File: src/rtl/lsu_mem_arbiter.sv
// Round-robin arbiter sharing one word-wide data memory between the core LSU and a loader port.
// Handles byte-lane steering, write strobes, load extension and core alignment/range checks.
module lsu_mem_arbiter #(
   parameter int unsigned ADDR_W = 8
) (
   input  logic              clk,
   input  logic              reset,
   input  logic              c_req,
   input  logic              c_we,
   input  logic [2:0]        c_funct3,
   input  logic [31:0]       c_addr,
   input  logic [31:0]       c_wdata,
   output logic              c_gnt,
   output logic              c_rvalid,
   output logic [31:0]       c_rdata,
   output logic              c_err,
   input  logic              l_req,
   input  logic              l_we,
   input  logic [ADDR_W-1:0] l_addr,
   input  logic [31:0]       l_wdata,
   output logic              l_gnt,
   output logic              l_rvalid,
   output logic [31:0]       l_rdata,
   output logic              m_en,
   output logic [3:0]        m_we,
   output logic [ADDR_W-1:0] m_addr,
   output logic [31:0]       m_wdata,
   input  logic [31:0]       m_rdata,
   output logic              busy
);

   typedef enum logic [1:0] {ST_IDLE, ST_ISSUE, ST_RESP} state_t;

   state_t              r_state;
   logic                r_last_core;
   logic                r_sel_core;
   logic                r_we;
   logic                r_err;
   logic [2:0]          r_funct3;
   logic [1:0]          r_boff;
   logic                r_m_en;
   logic [3:0]          r_m_we;
   logic [ADDR_W-1:0]   r_m_addr;
   logic [31:0]         r_m_wdata;
   logic                r_c_rvalid;
   logic                r_c_err;
   logic                r_l_rvalid;

   logic                w_idle;
   logic                w_pick_core;
   logic                w_pick_ldr;
   logic                w_legal;
   logic                w_misal;
   logic                w_oor;
   logic                w_cerr;
   logic [3:0]          w_c_we;
   logic [31:0]         w_c_wdata;
   logic [15:0]         w_sel;
   logic [31:0]         w_ext;

   // Grant is combinational in IDLE; gating with reset keeps it low while reset is held.
   assign w_idle      = (r_state == ST_IDLE) && reset;
   assign w_pick_core = c_req && (!l_req || !r_last_core);
   assign w_pick_ldr  = l_req && !w_pick_core;
   assign c_gnt       = w_idle && w_pick_core;
   assign l_gnt       = w_idle && w_pick_ldr;

   assign w_oor  = |c_addr[31:ADDR_W+2];
   assign w_cerr = !w_legal || w_misal || w_oor;

   always_comb begin
      w_legal = 1'b0;
      w_misal = 1'b0;
      case (c_funct3)
         3'b000:        w_legal = 1'b1;
         3'b001: begin  w_legal = 1'b1;   w_misal = c_addr[0];    end
         3'b010: begin  w_legal = 1'b1;   w_misal = |c_addr[1:0]; end
         3'b100:        w_legal = !c_we;
         3'b101: begin  w_legal = !c_we;  w_misal = c_addr[0];    end
         default:       w_legal = 1'b0;
      endcase
   end

   always_comb begin
      w_c_we    = 4'b1111;
      w_c_wdata = c_wdata;
      case (c_funct3[1:0])
         2'b00: begin
            w_c_we    = 4'b0001 << c_addr[1:0];
            w_c_wdata = {4{c_wdata[7:0]}};
         end
         2'b01: begin
            w_c_we    = c_addr[1] ? 4'b1100 : 4'b0011;
            w_c_wdata = {2{c_wdata[15:0]}};
         end
         default: begin
            w_c_we    = 4'b1111;
            w_c_wdata = c_wdata;
         end
      endcase
   end

   assign w_sel = 16'(m_rdata >> {r_boff, 3'b000});

   always_comb begin
      w_ext = '0;
      case (r_funct3)
         3'b000:  w_ext = {{24{w_sel[7]}}, w_sel[7:0]};
         3'b001:  w_ext = {{16{w_sel[15]}}, w_sel[15:0]};
         3'b010:  w_ext = m_rdata;
         3'b100:  w_ext = {24'b0, w_sel[7:0]};
         3'b101:  w_ext = {16'b0, w_sel[15:0]};
         default: w_ext = '0;
      endcase
   end

   always_ff @(posedge clk or negedge reset) begin
      if (!reset) begin
         r_state     <= ST_IDLE;
         r_last_core <= 1'b0;
         r_sel_core  <= 1'b0;
         r_we        <= 1'b0;
         r_err       <= 1'b0;
         r_funct3    <= '0;
         r_boff      <= '0;
         r_m_en      <= 1'b0;
         r_m_we      <= '0;
         r_m_addr    <= '0;
         r_m_wdata   <= '0;
         r_c_rvalid  <= 1'b0;
         r_c_err     <= 1'b0;
         r_l_rvalid  <= 1'b0;
      end else begin
         case (r_state)
            ST_IDLE: begin
               if (c_req || l_req) begin
                  r_state     <= ST_ISSUE;
                  r_last_core <= w_pick_core;
                  r_sel_core  <= w_pick_core;
                  if (w_pick_core) begin
                     r_we      <= c_we;
                     r_funct3  <= c_funct3;
                     r_boff    <= c_addr[1:0];
                     r_err     <= w_cerr;
                     r_m_en    <= !w_cerr;
                     r_m_we    <= (c_we && !w_cerr) ? w_c_we : '0;
                     r_m_addr  <= c_addr[ADDR_W+1:2];
                     r_m_wdata <= c_we ? w_c_wdata : '0;
                  end else begin
                     r_we      <= l_we;
                     r_funct3  <= 3'b010;
                     r_boff    <= '0;
                     r_err     <= 1'b0;
                     r_m_en    <= 1'b1;
                     r_m_we    <= l_we ? 4'b1111 : 4'b0000;
                     r_m_addr  <= l_addr;
                     r_m_wdata <= l_wdata;
                  end
               end
            end
            ST_ISSUE: begin
               r_state    <= ST_RESP;
               r_m_en     <= 1'b0;
               r_m_we     <= '0;
               r_m_addr   <= '0;
               r_m_wdata  <= '0;
               r_c_rvalid <= r_sel_core;
               r_c_err    <= r_sel_core && r_err;
               r_l_rvalid <= !r_sel_core;
            end
            ST_RESP: begin
               r_state    <= ST_IDLE;
               r_c_rvalid <= 1'b0;
               r_c_err    <= 1'b0;
               r_l_rvalid <= 1'b0;
            end
            default: r_state <= ST_IDLE;
         endcase
      end
   end

   assign m_en     = r_m_en;
   assign m_we     = r_m_we;
   assign m_addr   = r_m_addr;
   assign m_wdata  = r_m_wdata;
   assign c_rvalid = r_c_rvalid;
   assign c_err    = r_c_err;
   assign l_rvalid = r_l_rvalid;
   assign c_rdata  = (r_c_rvalid && !r_c_err && !r_we) ? w_ext : '0;
   assign l_rdata  = (r_l_rvalid && !r_we) ? m_rdata : '0;
   assign busy     = (r_state != ST_IDLE);

endmodule

File: config.mk
export PLATFORM = ihp-sg13g2
export DESIGN_NAME = lsu_mem_arbiter
export DESIGN_NICKNAME = d
export VERILOG_FILES = /design/src/rtl/lsu_mem_arbiter.sv
export SDC_FILE = /design/constraint.sdc
export NUM_CORES = 1
export LEC_CHECK = 0
export BUFFER_PORTS_ARGS = -buffer_cell sg13g2_buf_4
export CORE_AREA = 35 35 138 181
export CTS_CLUSTER_DIAMETER = 60
export DETAILED_ROUTE_END_ITERATION = 8
export DIE_AREA = 0 0 173 216
export GPL_TIMING_DRIVEN = 0
export PLACE_DENSITY_LB_ADDON = 0.08
export SLEW_MARGIN = 30
export SYNTH_ARGS = -nofsm -noshare
export SYNTH_HDL_FRONTEND = slang
export SYNTH_SLANG_ARGS = --single-unit
File: constraint.sdc
create_clock -name clk -period 2.82 [get_ports clk]
set_input_delay 0.282 -clock clk [delete_from_list [all_inputs] [get_ports clk]]
set_output_delay 0.282 -clock clk [all_outputs]
set_load 0.02 [all_outputs]
==> summary by stage, run 1 <==
STA
Adding up every negative setup slack in the final design gives 0 ps. Setup repair after global routing left no endpoint under its margin. The highest clock rate is 0.4438 GHz. For the pin with the worst max-slew slack, the measured transition is 457.4 ps. The tightest hold path in the finished design has a slack of 205.9 ps. The number of hold violations in the final report is 0.

The share of the cycle needed by the critical path after routing is 79.90%. The number of setup violations in the final report is 0. The setup skew after layout is 9.202 ps. The max-slew violation count is 0. The worst slew slack as a fraction of its limit is 81.76%. The max-fanout violation count is 1. The routed design could run at a clock period as short as 2253 ps.

Yosys
For this run, the number of Yosys warnings is 1. The number of distinct library cell variants in the gate-level netlist after synthesis is 32. The cell count after synthesis is 496. Summing the sequential cell areas from Yosys gives 38.69% of the chip area. The mean instance size in the synthesized netlist is 14.81 µm². Summing every instance area after synthesis gives 7345 µm². The flop and latch count out of synthesis is 58.

The post-synth net total is 641.

Critical path
The timing startpoint of the critical path is r_funct3[0]$_DFFE_PN0P_. The stage delay of the slowest cell on the critical path is 200 ps. The origin of the critical flop-to-flop path is r_state[1]$_DFFE_PN0P_. The critical path required time is 2540 ps. STA classifies the critical path startpoint as a flip-flop.

The maximum net fanout on the critical path is 8. The buffer and inverter count on the worst path is 7. At the worst endpoint, the arrival time is 1970 ps. The cell seen most often among critical-path stages is sg13g2_buf_4. The startpoint-to-endpoint class of the critical path is flip-flop to output pin. The highest-delay cell along the critical path is sg13g2_dfrbpq_1. The endpoint kind of the worst setup timing path is an output pin. In this run the register-to-register setup slack is 1240 ps. Walking the worst path, the cells encountered are buf_16 -> nor2_1 -> and2_1 -> buf_4 -> buf_1 -> nor2b_1 -> buf_2 -> buf_4 -> buf_1 -> a21o_1 -> buf_4. Grouping stages by cell kind, the critical path spends the most delay in buffers and inverters.

Floorplanning
During tapcell insertion the tool placed 0 well taps. The number of top-level design ports is 260. The die is 216 µm tall. The core region area is 14370 µm². The row count is 37. The chip width is 173 µm. Once the floorplan was initialized, standard cells occupied 51.12% of the core.

The die covers 37370 µm².

Hold path
The startpoint of the worst hold path is l_wdata[24]. The type of the tightest min-delay check is input port to flip-flop.

Cells and area
Cells fill 84.96% of the core in the end. Leaving out fill and tap cells, the most frequent cells in the layout are sg13g2_buf_4 (262), sg13g2_buf_1 (77), sg13g2_dfrbpq_1 (58), sg13g2_a21oi_1 (51), sg13g2_nand2_1 (48). The count of inserted antenna diode cells is 0. The count of placed standard cells in the final layout, fillers left out is 823. At the end of the flow, the number of nets in the layout was 964. The most common library cell in the layout ignoring fill and taps is sg13g2_buf_4. Relative to the synthesized area, the layout overhead comes to 66.18%.

In the final layout, the share of cells above drive strength 1 is 35.97%.

Global routing
For this run the aggregate overflow at the end of global routing stands at 0. The global-route wire length before repair is 47500 µm. The initial antenna violation count was 0. The via count of the first global-routing pass is 5146. Entering global routing, the biggest net connects 17 pins. Global routing used 11.90% of the available tracks across all layers.

Clocking
The clock tree from TritonCTS is built. The number of hold buffers added after CTS is 0. Clock-pin slew was measured on the worst setup and hold paths at 30 ps. The H-tree generated during clock tree synthesis spans 4 levels. The number of buffers inserted during clock tree synthesis is 17. The latest clock arrival within the worst-skew pair is 300 ps. The number of gates given a new drive strength after cts is 0.

The clock sink count is 58. Counting along the longest clock path gives a buffer depth of 2. The post-CTS repair timing setup buffer count is 0. CTS placed an instance of sg13g2_buf_8 at the clock tree root.

Route
The via count of the routed design is 5618. The number of detailed-route iterations in the first pass is 5. The first routing iteration left 538 violations. In the routed layout, each cell is associated on average with a via count of 6.826.

The DRC violation count after routing is 0. The final wirelength is 34250 µm. The number of routed nets with antenna violations is 0. The average detailed-routed wire length per instance is 41.61 µm.

Power
The worst-case IR drop observed on VDD is 4766 µV. The design draws 5319 µW. In this run the power density over the cells is 435.8 nW/µm². The static leakage is 0.2730 µW.

Placement
In this run the tool buffered the top-level ports with 258 buffer cells. The congestion estimate from routability-driven global placement came to 0.6394. The placed wire-length estimate is 28140 µm. The cell count after placement is 800.

Run status
The run finished, with violations left. The final reports fail on fanout limit.

Job
Max-cap violations in this run came to 0.
[synthesized netlist by cell type, drive strengths merged]
library cell   n  area [µm²]
xor2           1       14.52
a21oi         51       462.7
xnor2          1       14.52
nand2b         3       27.22
nand3         12       108.9
o21ai         35       317.5
a221oi         9       130.6
buf           47       508.0
nor2b         12       108.9
a22oi         46       499.0
nand3b         2       25.40
a21o          26       330.2
nor3           2       18.14
nand4          3       32.66
mux4           7       266.7
dfrbpq        58        2841
nand2         49       359.3
and2          47       426.4
nor4           7       97.98
and4           1       14.52
inv           21       114.3
mux2          18       328.4
nor2          35       257.6
and3           3       38.10
[worst paths after layout]
check	end	depth (start not counted)
max	c_rdata[27]	11
max in group asynchronous	m_wdata[2]$_DFFE_PN0P_	4
min reg2reg	m_wdata[8]$_DFFE_PN0P_	2
min in group asynchronous	m_wdata[13]$_DFFE_PN0P_	3
min	m_wdata[24]$_DFFE_PN0P_	3
max reg2reg	m_wdata[31]$_DFFE_PN0P_	9
[tightest hold or removal path: cells and delay by family]
family          cells  cell delay [ps]
buf+inv             1               60
compound gates      2              120
[logic make-up (layout without fill, tap and decap cells)]
logic type	count (synthesis)	count (layout)	synth area share, %
xor+xnor	2	2	0.3954
flops	58	58	38.69
compound gates	167	167	23.70
mux	25	25	8.105
buf+inv	68	395	8.475
simple gates	176	176	20.63
[cell type report]
type / instances / area [µm²]
repair buffers: 304 / 4079
plain buffers: 47 / 508.0
fillers: 524 / 2161
inverters: 21 / 114.3
multi-input cells: 370 / 3881
clock inverters: 6 / 32.66
clock buffers: 17 / 749.3
flip-flops and latches: 58 / 2841
[layer usage]
layer	vias to the layer above	GRT usage (%)	wire (µm)
Metal1	2480	-	-
Metal2	2635	30.53	16560
Metal3	485	17.41	14110
Metal4	18	1.187	3409
Metal5	-	0	174
[registers in the layout, indices dropped and copies added, names as in the netlist]
name	count
m_wdata	32
c_err	1
l_rvalid	1
r_state	2
m_en	1
r_sel_core	1
c_rvalid	1
r_we	1
r_funct3	3
r_boff	2
m_we	4
m_addr	8
r_err	1
[per-stage QoR]
step           worst slack (ps)  area, µm²
2_1_floorplan              1506       7345
3_3_place_gp               1275      11090
3_5_place_dp              953.6      11420
4_1_cts                   566.6      12210
5_1_grt                   444.1      12210
6_report                  566.8      12210
[report_power, final]
| part | switching [µW] | total, µW | internal [µW] |
|---|---|---|---|
| Sequential | 153 | 1760 | 1610 |
| Combinational | 1270 | 2370 | 1100 |
| Clock | 331 | 1180 | 853 |
(Power assumes the default switching activity.)
==> inputs of run 2 (changes only) <==
--- a/config.mk
+++ b/config.mk
@@ -5,11 +5,12 @@
 export SDC_FILE = /design/constraint.sdc
 export NUM_CORES = 1
 export LEC_CHECK = 0
+export ABC_AREA = 1
 export BUFFER_PORTS_ARGS = -buffer_cell sg13g2_buf_4
-export CORE_AREA = 35 35 138 181
+export CORE_AREA = 35 35 149 197
 export CTS_CLUSTER_DIAMETER = 60
 export DETAILED_ROUTE_END_ITERATION = 8
-export DIE_AREA = 0 0 173 216
+export DIE_AREA = 0 0 184 232
 export GPL_TIMING_DRIVEN = 0
 export PLACE_DENSITY_LB_ADDON = 0.08
 export SLEW_MARGIN = 30
==> constraint.sdc (replaced) <==
create_clock -name clk -period 1.9 [get_ports clk]
set_input_delay 0.19 -clock clk [delete_from_list [all_inputs] [get_ports clk]]
set_output_delay 0.19 -clock clk [all_outputs]
set_load 0.02 [all_outputs]
==> summary by stage, run 2 <==
Run status
The run finished, with violations left. The final reports fail on fanout limit.

Clocking
The CTS clock-pin slew for the worst setup and hold paths is 30 ps (about the same). The worst-case clock buffer depth is 2 (unchanged). The clock sink count was 58 (unchanged). The clock tree root driver cell is sg13g2_buf_8. The latest clock arrival within the worst-skew pair is 290 ps (about the same). TritonCTS built the clock tree. The number of hold buffers added after CTS is 0 (unchanged).

The number of buffers inserted during clock tree synthesis is 17 (unchanged). The H-tree depth is 4 (unchanged).

STA
The post-route worst setup slack was 75.30 ps (-491.5 ps). The number of hold violations in the final report was 0 (unchanged). The max-fanout violation count is 1 (unchanged). The max-slew violation count is 0 (unchanged). The highest clock rate is 0.5480 GHz.

The measured slew at the worst slew-check pin is 296.5 ps (-160.9 ps). The setup skew after layout is 3.334 ps (-5.868 ps). The number of setup violations in the final report was 0 (unchanged). The total negative slack is 0 ps (unchanged). After layout, the minimum clock period comes to 1825 ps. Setup repair after global routing could not meet its margin everywhere. Dividing the final minimum period by the clock period gives 96.04%. The worst slew slack as a fraction of its limit is 88.17% (+6.4 points).

Global routing
The overall routing resource usage is 10.08% (-1.8 points). The initial antenna violation count is 0 (unchanged). The via count of the first global-routing pass was 5539 (+7.6%). The maximum number of pins on one net before global-route repair was 17 (unchanged). The aggregate global routing overflow came to 0 (unchanged). The global-route wire length before repair is 46020 µm (-3.1%).

Critical path
The highest-delay cell along the critical path is sg13g2_dfrbpq_2. Traced cell by cell, the critical path runs through buf_16 -> inv_8 -> buf_16 -> o21ai_1 -> o21ai_1 -> buf_1 -> buf_1 -> buf_1 -> buf_1 -> buf_1 -> buf_1 -> buf_1 -> buf_1 -> nand2_2 -> a21oi_2 -> buf_8. The number of cells on the worst reg-to-reg path is 10 (+1).

The slack of the worst reg-to-reg path is 570 ps (-670 ps). The buffer and inverter count on the worst path is 12 (+5). The maximum net fanout on the critical path is 8 (unchanged).

The data arrival time of the worst path came to 1630 ps (-340 ps). The stage delay of the slowest cell on the critical path is 190 ps (about the same). The critical path required time is 1710 ps (-830 ps). On the critical path the largest part of the delay comes from buffers and inverters.

The critical path is of the flip-flop to output pin type. The cell seen most often among critical-path stages is sg13g2_buf_1. The count of cell instances traversed by the critical path is 16 (+5). The kind of start point of the critical path is a flip-flop. STA classifies the critical path endpoint as an output pin.

Yosys
The combined area of all synthesized cells is 7648 µm² (+4.1%). The area share of the leading cell type in the synthesized netlist is 37.16% (-1.5 points). After synthesis, the most frequently instantiated cells are sg13g2_nand2_1 (131), sg13g2_o21ai_1 (97), sg13g2_nor2_1 (63).

The mean instance size in the synthesized netlist was 12.62 µm² (-15%). The top cell type by total area after synthesis is sg13g2_dfrbpq_1. The prevailing post-synth register cell is sg13g2_dfrbpq_1. The number of warnings printed during yosys synthesis is 1 (unchanged). The post-synth net total is 751 (+17%). The share of the yosys chip area belonging to registers is 37.16% (-1.5 points). The flop and latch count out of synthesis came to 58 (unchanged). After synthesis, the cell types taking the most area are sg13g2_dfrbpq_1 (37%), sg13g2_nand2_1 (12%), sg13g2_o21ai_1 (12%). Yosys instantiated no cell more often than sg13g2_nand2_1. The number of distinct library cell variants in the gate-level netlist after synthesis was 27 (-16%). The cell count after synthesis is 606 (+22%).

Route
The Metal3 wire length is 14110 µm (about the same). The via count of the routed design is 5753 (+2.4%). The final wirelength is 33020 µm (-3.6%).

The violation count after the first detailed-route iteration is 404 (-25%). The average detailed-routed wire length per instance is 34.46 µm (-17%). The routed wire length on Metal4 is 2469 µm (-28%).

The DRC violation count after routing is 0 (unchanged). The number of detailed-route iterations in the first pass is 5 (unchanged). The number of routed nets with antenna violations is 0 (unchanged). The wire length on Metal2 is 16440 µm (-0.73%). The top routing layer in use is Metal4.

The via count normalized by instance count is 6.005 (-12%).

Floorplanning
The row count is 42 (+14%). The overall die height is 232 µm (+7.4%). The overall die area is 42690 µm² (+14%).

The chip width is 184 µm (+6.4%). The number of top-level design ports is 260 (unchanged). The core region area is 18060 µm² (+26%). The number of well taps is 0 (unchanged). The initial core utilization is 42.34% (-8.8 points).

Job
The number of maximum-capacitance violations is 0 (unchanged).

Cells and area
The fraction of final layout cells sized beyond drive strength 1 is 35.49% (-0.48 points). The top cell types in the final layout, fill and taps aside, are sg13g2_buf_4 (256), sg13g2_nand2_1 (130), sg13g2_o21ai_1 (97), sg13g2_buf_1 (83), sg13g2_nor2_1 (63). The count of nets after finishing is 1099 (+14%). From synthesis to final layout, the design area changed by 68.87%. The number of flip-flops in the largest register came to 32 (unchanged). The register cell area after layout was 2843 µm² (about the same). The count of filler cells inserted in the layout is 873 (+67%).

The final standard cell utilization of the core is 71.51% (-13 points). The library cell used most frequently in the layout, excluding fill and tap cells, is sg13g2_buf_4. The count of inserted antenna diode cells is 0 (unchanged). The multi-input combinational cell area is 4044 µm² (+4.2%).

Hold path
The type of the tightest min-delay check is input port to flip-flop. The worst hold path depth came to 3 (unchanged).

Placement
The placed wire-length estimate is 28810 µm (+2.4%). The number of input and output port buffers inserted is 259 (+0.39%). The pre-CTS setup slack is -185.0 ps (-1139 ps). The weighted congestion at the end of routability-driven global placement is 0.6015 (-5.9%).

Power
The final total power is 8035 µW (+51%). The static leakage is 0.4527 µW (+66%). The power per standard cell area is 622.1 nW/µm² (+43%).

The peak supply drop is 8453 µV (+77%).
run 2: worst paths after layout:
check / endpoint / start
max: c_rdata[7] / r_boff[1]$_DFFE_PN0P_
min: r_funct3[2]$_DFFE_PN0P_ / c_funct3[2]
max reg2reg: m_wdata[14]$_DFFE_PN0P_ / r_sel_core$_DFFE_PN0P_
min reg2reg: m_wdata[26]$_DFFE_PN0P_ / m_wdata[26]$_DFFE_PN0P_
max in group asynchronous: m_wdata[2]$_DFFE_PN0P_ / reset
min in group asynchronous: m_addr[6]$_DFFE_PN0P_ / reset
run 2: layout make-up:
cell class / instances / area share (%)
plain buffers: 42 / 3.470
inverters: 51 / 2.515
flip-flops and latches: 58 / 22.01
clock buffers: 17 / 5.802
repair buffers: 329 / 34.63
clock inverters: 6 / 0.2529
multi-input cells: 455 / 31.31
run 2: where the power goes:
part           switching [µW]  internal, µW
Clock                     469          1270
Sequential                203          2400
Combinational            2060          1640
Total                    2730          5300
run 2: stage by stage:
step | area (µm²) | hold slack [ps] | cells
2_1_floorplan | 7648 | 275.6 | 606
6_report | 12910 | 72.21 | 958
3_5_place_dp | 11770 | 285.4 | 915
3_3_place_gp | 11410 | 279.6 | 865
4_1_cts | 12720 | 53.18 | 953
5_1_grt | 12910 | 61.39 | 958
run 2: logic make-up (layout without fill, tap and decap cells):
logic type             count (synthesis)  after routing  share of synthesized area [%]
and+or+nand+nor                      257            257                          26.91
AOI/OAI and AO/OA                    190            190                          23.95
buffers and inverters                 93            445                          10.09
DFF                                   58             58                          37.16
muxes                                  8              8                          1.898
run 2: worst reg2reg max path, stage by stage, from the launching register on:
cell and delay [ps]:
sg13g2_dfrbpq_1 200, sg13g2_nand2_1 50, sg13g2_nand2_1 50, sg13g2_buf_2 130, sg13g2_inv_2 40, sg13g2_nand2_1 110, sg13g2_inv_2 90, sg13g2_buf_2 120
sg13g2_buf_1 190, sg13g2_a22oi_1 120, sg13g2_o21ai_1 110
run 2: metal layers:
metal,global-route usage (%),vias to the layer above
Metal1,-,2766
Metal2,25.30,2673
Metal3,15.18,314
Metal4,0.8885,0
Metal5,0,-
run 2: timing repair:
action / in CTS / in global routing
setup buffers: 15 / 6
endpoints found under the setup margin: 29 / 29
pin swaps: 4 / 5
resized for setup: 14 / 17
==> inputs of run 3 (changes only) <==
--- a/config.mk
+++ b/config.mk
@@ -12,8 +12,9 @@
 export DETAILED_ROUTE_END_ITERATION = 8
 export DIE_AREA = 0 0 184 232
 export GPL_TIMING_DRIVEN = 0
+export MAX_ROUTING_LAYER = Metal4
 export PLACE_DENSITY_LB_ADDON = 0.08
-export SLEW_MARGIN = 30
+export SLEW_MARGIN = 5
 export SYNTH_ARGS = -nofsm -noshare
 export SYNTH_HDL_FRONTEND = slang
 export SYNTH_SLANG_ARGS = --single-unit
==> summary by stage, run 3 (synthesized netlist as in run 2, its figures left out) <==
Placement
The weighted congestion at the end of routability-driven global placement is 0.7545 (+25%). The number of input and output port buffers inserted is 259 (unchanged). The placed wire-length estimate is 28810 µm (unchanged).

Power
The peak supply drop is 8429 µV (-0.29%). The final total power is 8039 µW (about the same). The power per standard cell area is 622.5 nW/µm² (about the same). The static leakage is 0.4527 µW (unchanged).

Route
The via count normalized by instance count is 6.081 (+1.3%). The violation count after the first detailed-route iteration is 383 (-5.2%). The number of detailed-route iterations in the first pass is 5 (unchanged). The number of routed nets with antenna violations is 0 (unchanged). The DRC violation count after routing is 0 (unchanged). The average detailed-routed wire length per instance came to 34.59 µm (+0.37%). The final wirelength is 33140 µm (+0.37%). The via count of the routed design is 5826 (+1.3%).

Cells and area
The count of inserted antenna diode cells is 0 (unchanged). The multi-input combinational cell area is 4044 µm² (unchanged). The library cell used most frequently in the layout, excluding fill and tap cells, is sg13g2_buf_4. The number of flip-flops in the largest register is 32 (unchanged). The count of filler cells inserted in the layout is 873 (unchanged). The area growth from synthesis to layout is 68.87% (unchanged). The final standard cell utilization of the core is 71.51% (unchanged).

The count of nets after finishing came to 1099 (unchanged). The register cell area after layout was 2843 µm² (unchanged). The fraction of final layout cells sized beyond drive strength 1 is 35.49% (unchanged). The top cell types in the final layout, fill and taps aside, are sg13g2_buf_4 (256), sg13g2_nand2_1 (130), sg13g2_o21ai_1 (97), sg13g2_buf_1 (83), sg13g2_nor2_1 (63).

Global routing
The global-route layer with the greatest usage is Metal2. The aggregate global routing overflow is 0 (unchanged). The Metal4 global-route usage is 1.030% (+0.14 points). The overall routing resource usage came to 13.90% (+3.8 points). The initial antenna violation count is 0 (unchanged). The maximum number of pins on one net before global-route repair is 17 (unchanged).

The global routing usage on Metal2 is 25.21% (-0.091 points). The global-route wire length before repair was 46140 µm (+0.27%). The global routing usage on Metal3 was 15.16% (-0.016 points). The via count of the first global-routing pass is 5579 (+0.72%).

Floorplanning
The initial core utilization is 42.34% (unchanged). The overall die area is 42690 µm² (unchanged). The core region area is 18060 µm² (unchanged). The number of top-level design ports is 260 (unchanged). The number of well taps is 0 (unchanged).

The row count is 42 (unchanged). The chip width is 184 µm (unchanged). The overall die height came to 232 µm (unchanged).

STA
The share of the cycle needed by the critical path after routing is 95.69% (-0.35 points). Setup repair after global routing could not meet its margin everywhere. The number of hold violations in the final report is 0 (unchanged). The worst slew slack as a fraction of its limit came to 88.58% (+0.40 points). The highest clock rate is 0.5500 GHz (+0.36%).

The max-fanout violation count is 1 (unchanged). The shortest period the worst path allows came to 1818 ps (-6.582 ps). The hold slack is 71.54 ps (-0.6750 ps). The setup skew after layout is 2.141 ps (-1.193 ps). The number of setup violations in the final report is 0 (unchanged). The measured slew at the worst slew-check pin is 286.5 ps (-10.05 ps). The max-slew violation count came to 0 (unchanged).

Critical path
The maximum net fanout on the critical path was 8 (unchanged). STA classifies the critical path endpoint as an output pin. By startpoint and endpoint, the worst setup path is classified as flip-flop to output pin. The slack of the worst reg-to-reg path is 580 ps (about the same). The worst setup path is launched from a flip-flop. The data arrival time of the worst path is 1630 ps (about the same). The critical path required time is 1710 ps (about the same).

Clocking
The number of hold buffers added after CTS is 0 (unchanged). The number of buffers inserted during clock tree synthesis is 17 (unchanged). The worst-case clock buffer depth is 2 (unchanged). The clock sink count was 58 (unchanged). The H-tree depth came to 4 (unchanged). The CTS clock-pin slew for the worst setup and hold paths is 30 ps (about the same).

The latest clock arrival within the worst-skew pair came to 290 ps (about the same). The clock tree root driver cell is sg13g2_buf_8. TritonCTS built the clock tree.

Job
The number of maximum-capacitance violations came to 0 (unchanged).

Run status
The checks that failed: fanout limit. The flow ran to the end, but the final reports show violations.

Hold path
The type of the tightest min-delay check is input port to flip-flop.
run 3: worst max-delay path, cell delays in order (launching register included):
cell and delay (ps):
sg13g2_dfrbpq_2 190, sg13g2_buf_16 80, sg13g2_inv_8 30, sg13g2_buf_16 70, sg13g2_o21ai_1 50, sg13g2_o21ai_1 130, sg13g2_buf_1 100, sg13g2_buf_1 60
sg13g2_buf_1 60, sg13g2_buf_1 70, sg13g2_buf_1 70, sg13g2_buf_1 60, sg13g2_buf_1 60, sg13g2_buf_1 70, sg13g2_nand2_2 50, sg13g2_a21oi_2 80
sg13g2_buf_8 100
run 3: power breakdown:
part | total, µW | internal [µW] | switching (µW)
clock | 1730 | 1270 | 468
sequential | 2610 | 2400 | 204
combinational | 3700 | 1640 | 2060
total | 8040 | 5300 | 2730
run 3: layout make-up:
type,count,area share (%)
clock inverters,6,0.2529
clock buffers,17,5.802
flip-flops and latches,58,22.01
repair buffers,329,34.63
inverters,51,2.515
plain buffers,42,3.470
multi-input cells,455,31.31
run 3: stage by stage:
stage,std cells,setup slack (ps),TNS [ps],cell area (µm²)
after floorplan,606,720.5,0,7648
after global placement,865,530.6,0,11410
after detailed placement,915,-185.0,-1435,11770
after CTS,953,29.58,0,12720
after global routing,958,-29.05,-81.76,12910
final,958,81.88,0,12910
run 3: what timing repair did:
action	CTS	global route
endpoints found under the setup margin	29	29
setup buffers	15	6
resized for setup	14	17
pin swaps	4	5
hold endpoints to repair	0	0
run 3: metal layers:
layer / up-vias / share of wire (%) / wire length (µm)
Metal5: - / 0 / 0
Metal3: 333 / 43 / 14230
Metal4: 0 / 7.4 / 2438
Metal2: 2724 / 50 / 16470
Metal1: 2769 / - / -
run 3: final timing paths:
path	startpoint	to	cells after the start
min reg2reg	m_wdata[26]$_DFFE_PN0P_	m_wdata[26]$_DFFE_PN0P_	2
max in group asynchronous	reset	m_wdata[2]$_DFFE_PN0P_	4
max reg2reg	r_sel_core$_DFFE_PN0P_	m_wdata[14]$_DFFE_PN0P_	10
max	r_boff[1]$_DFFE_PN0P_	c_rdata[7]	16
min in group asynchronous	reset	m_addr[6]$_DFFE_PN0P_	2
min	c_funct3[2]	r_funct3[2]$_DFFE_PN0P_	3
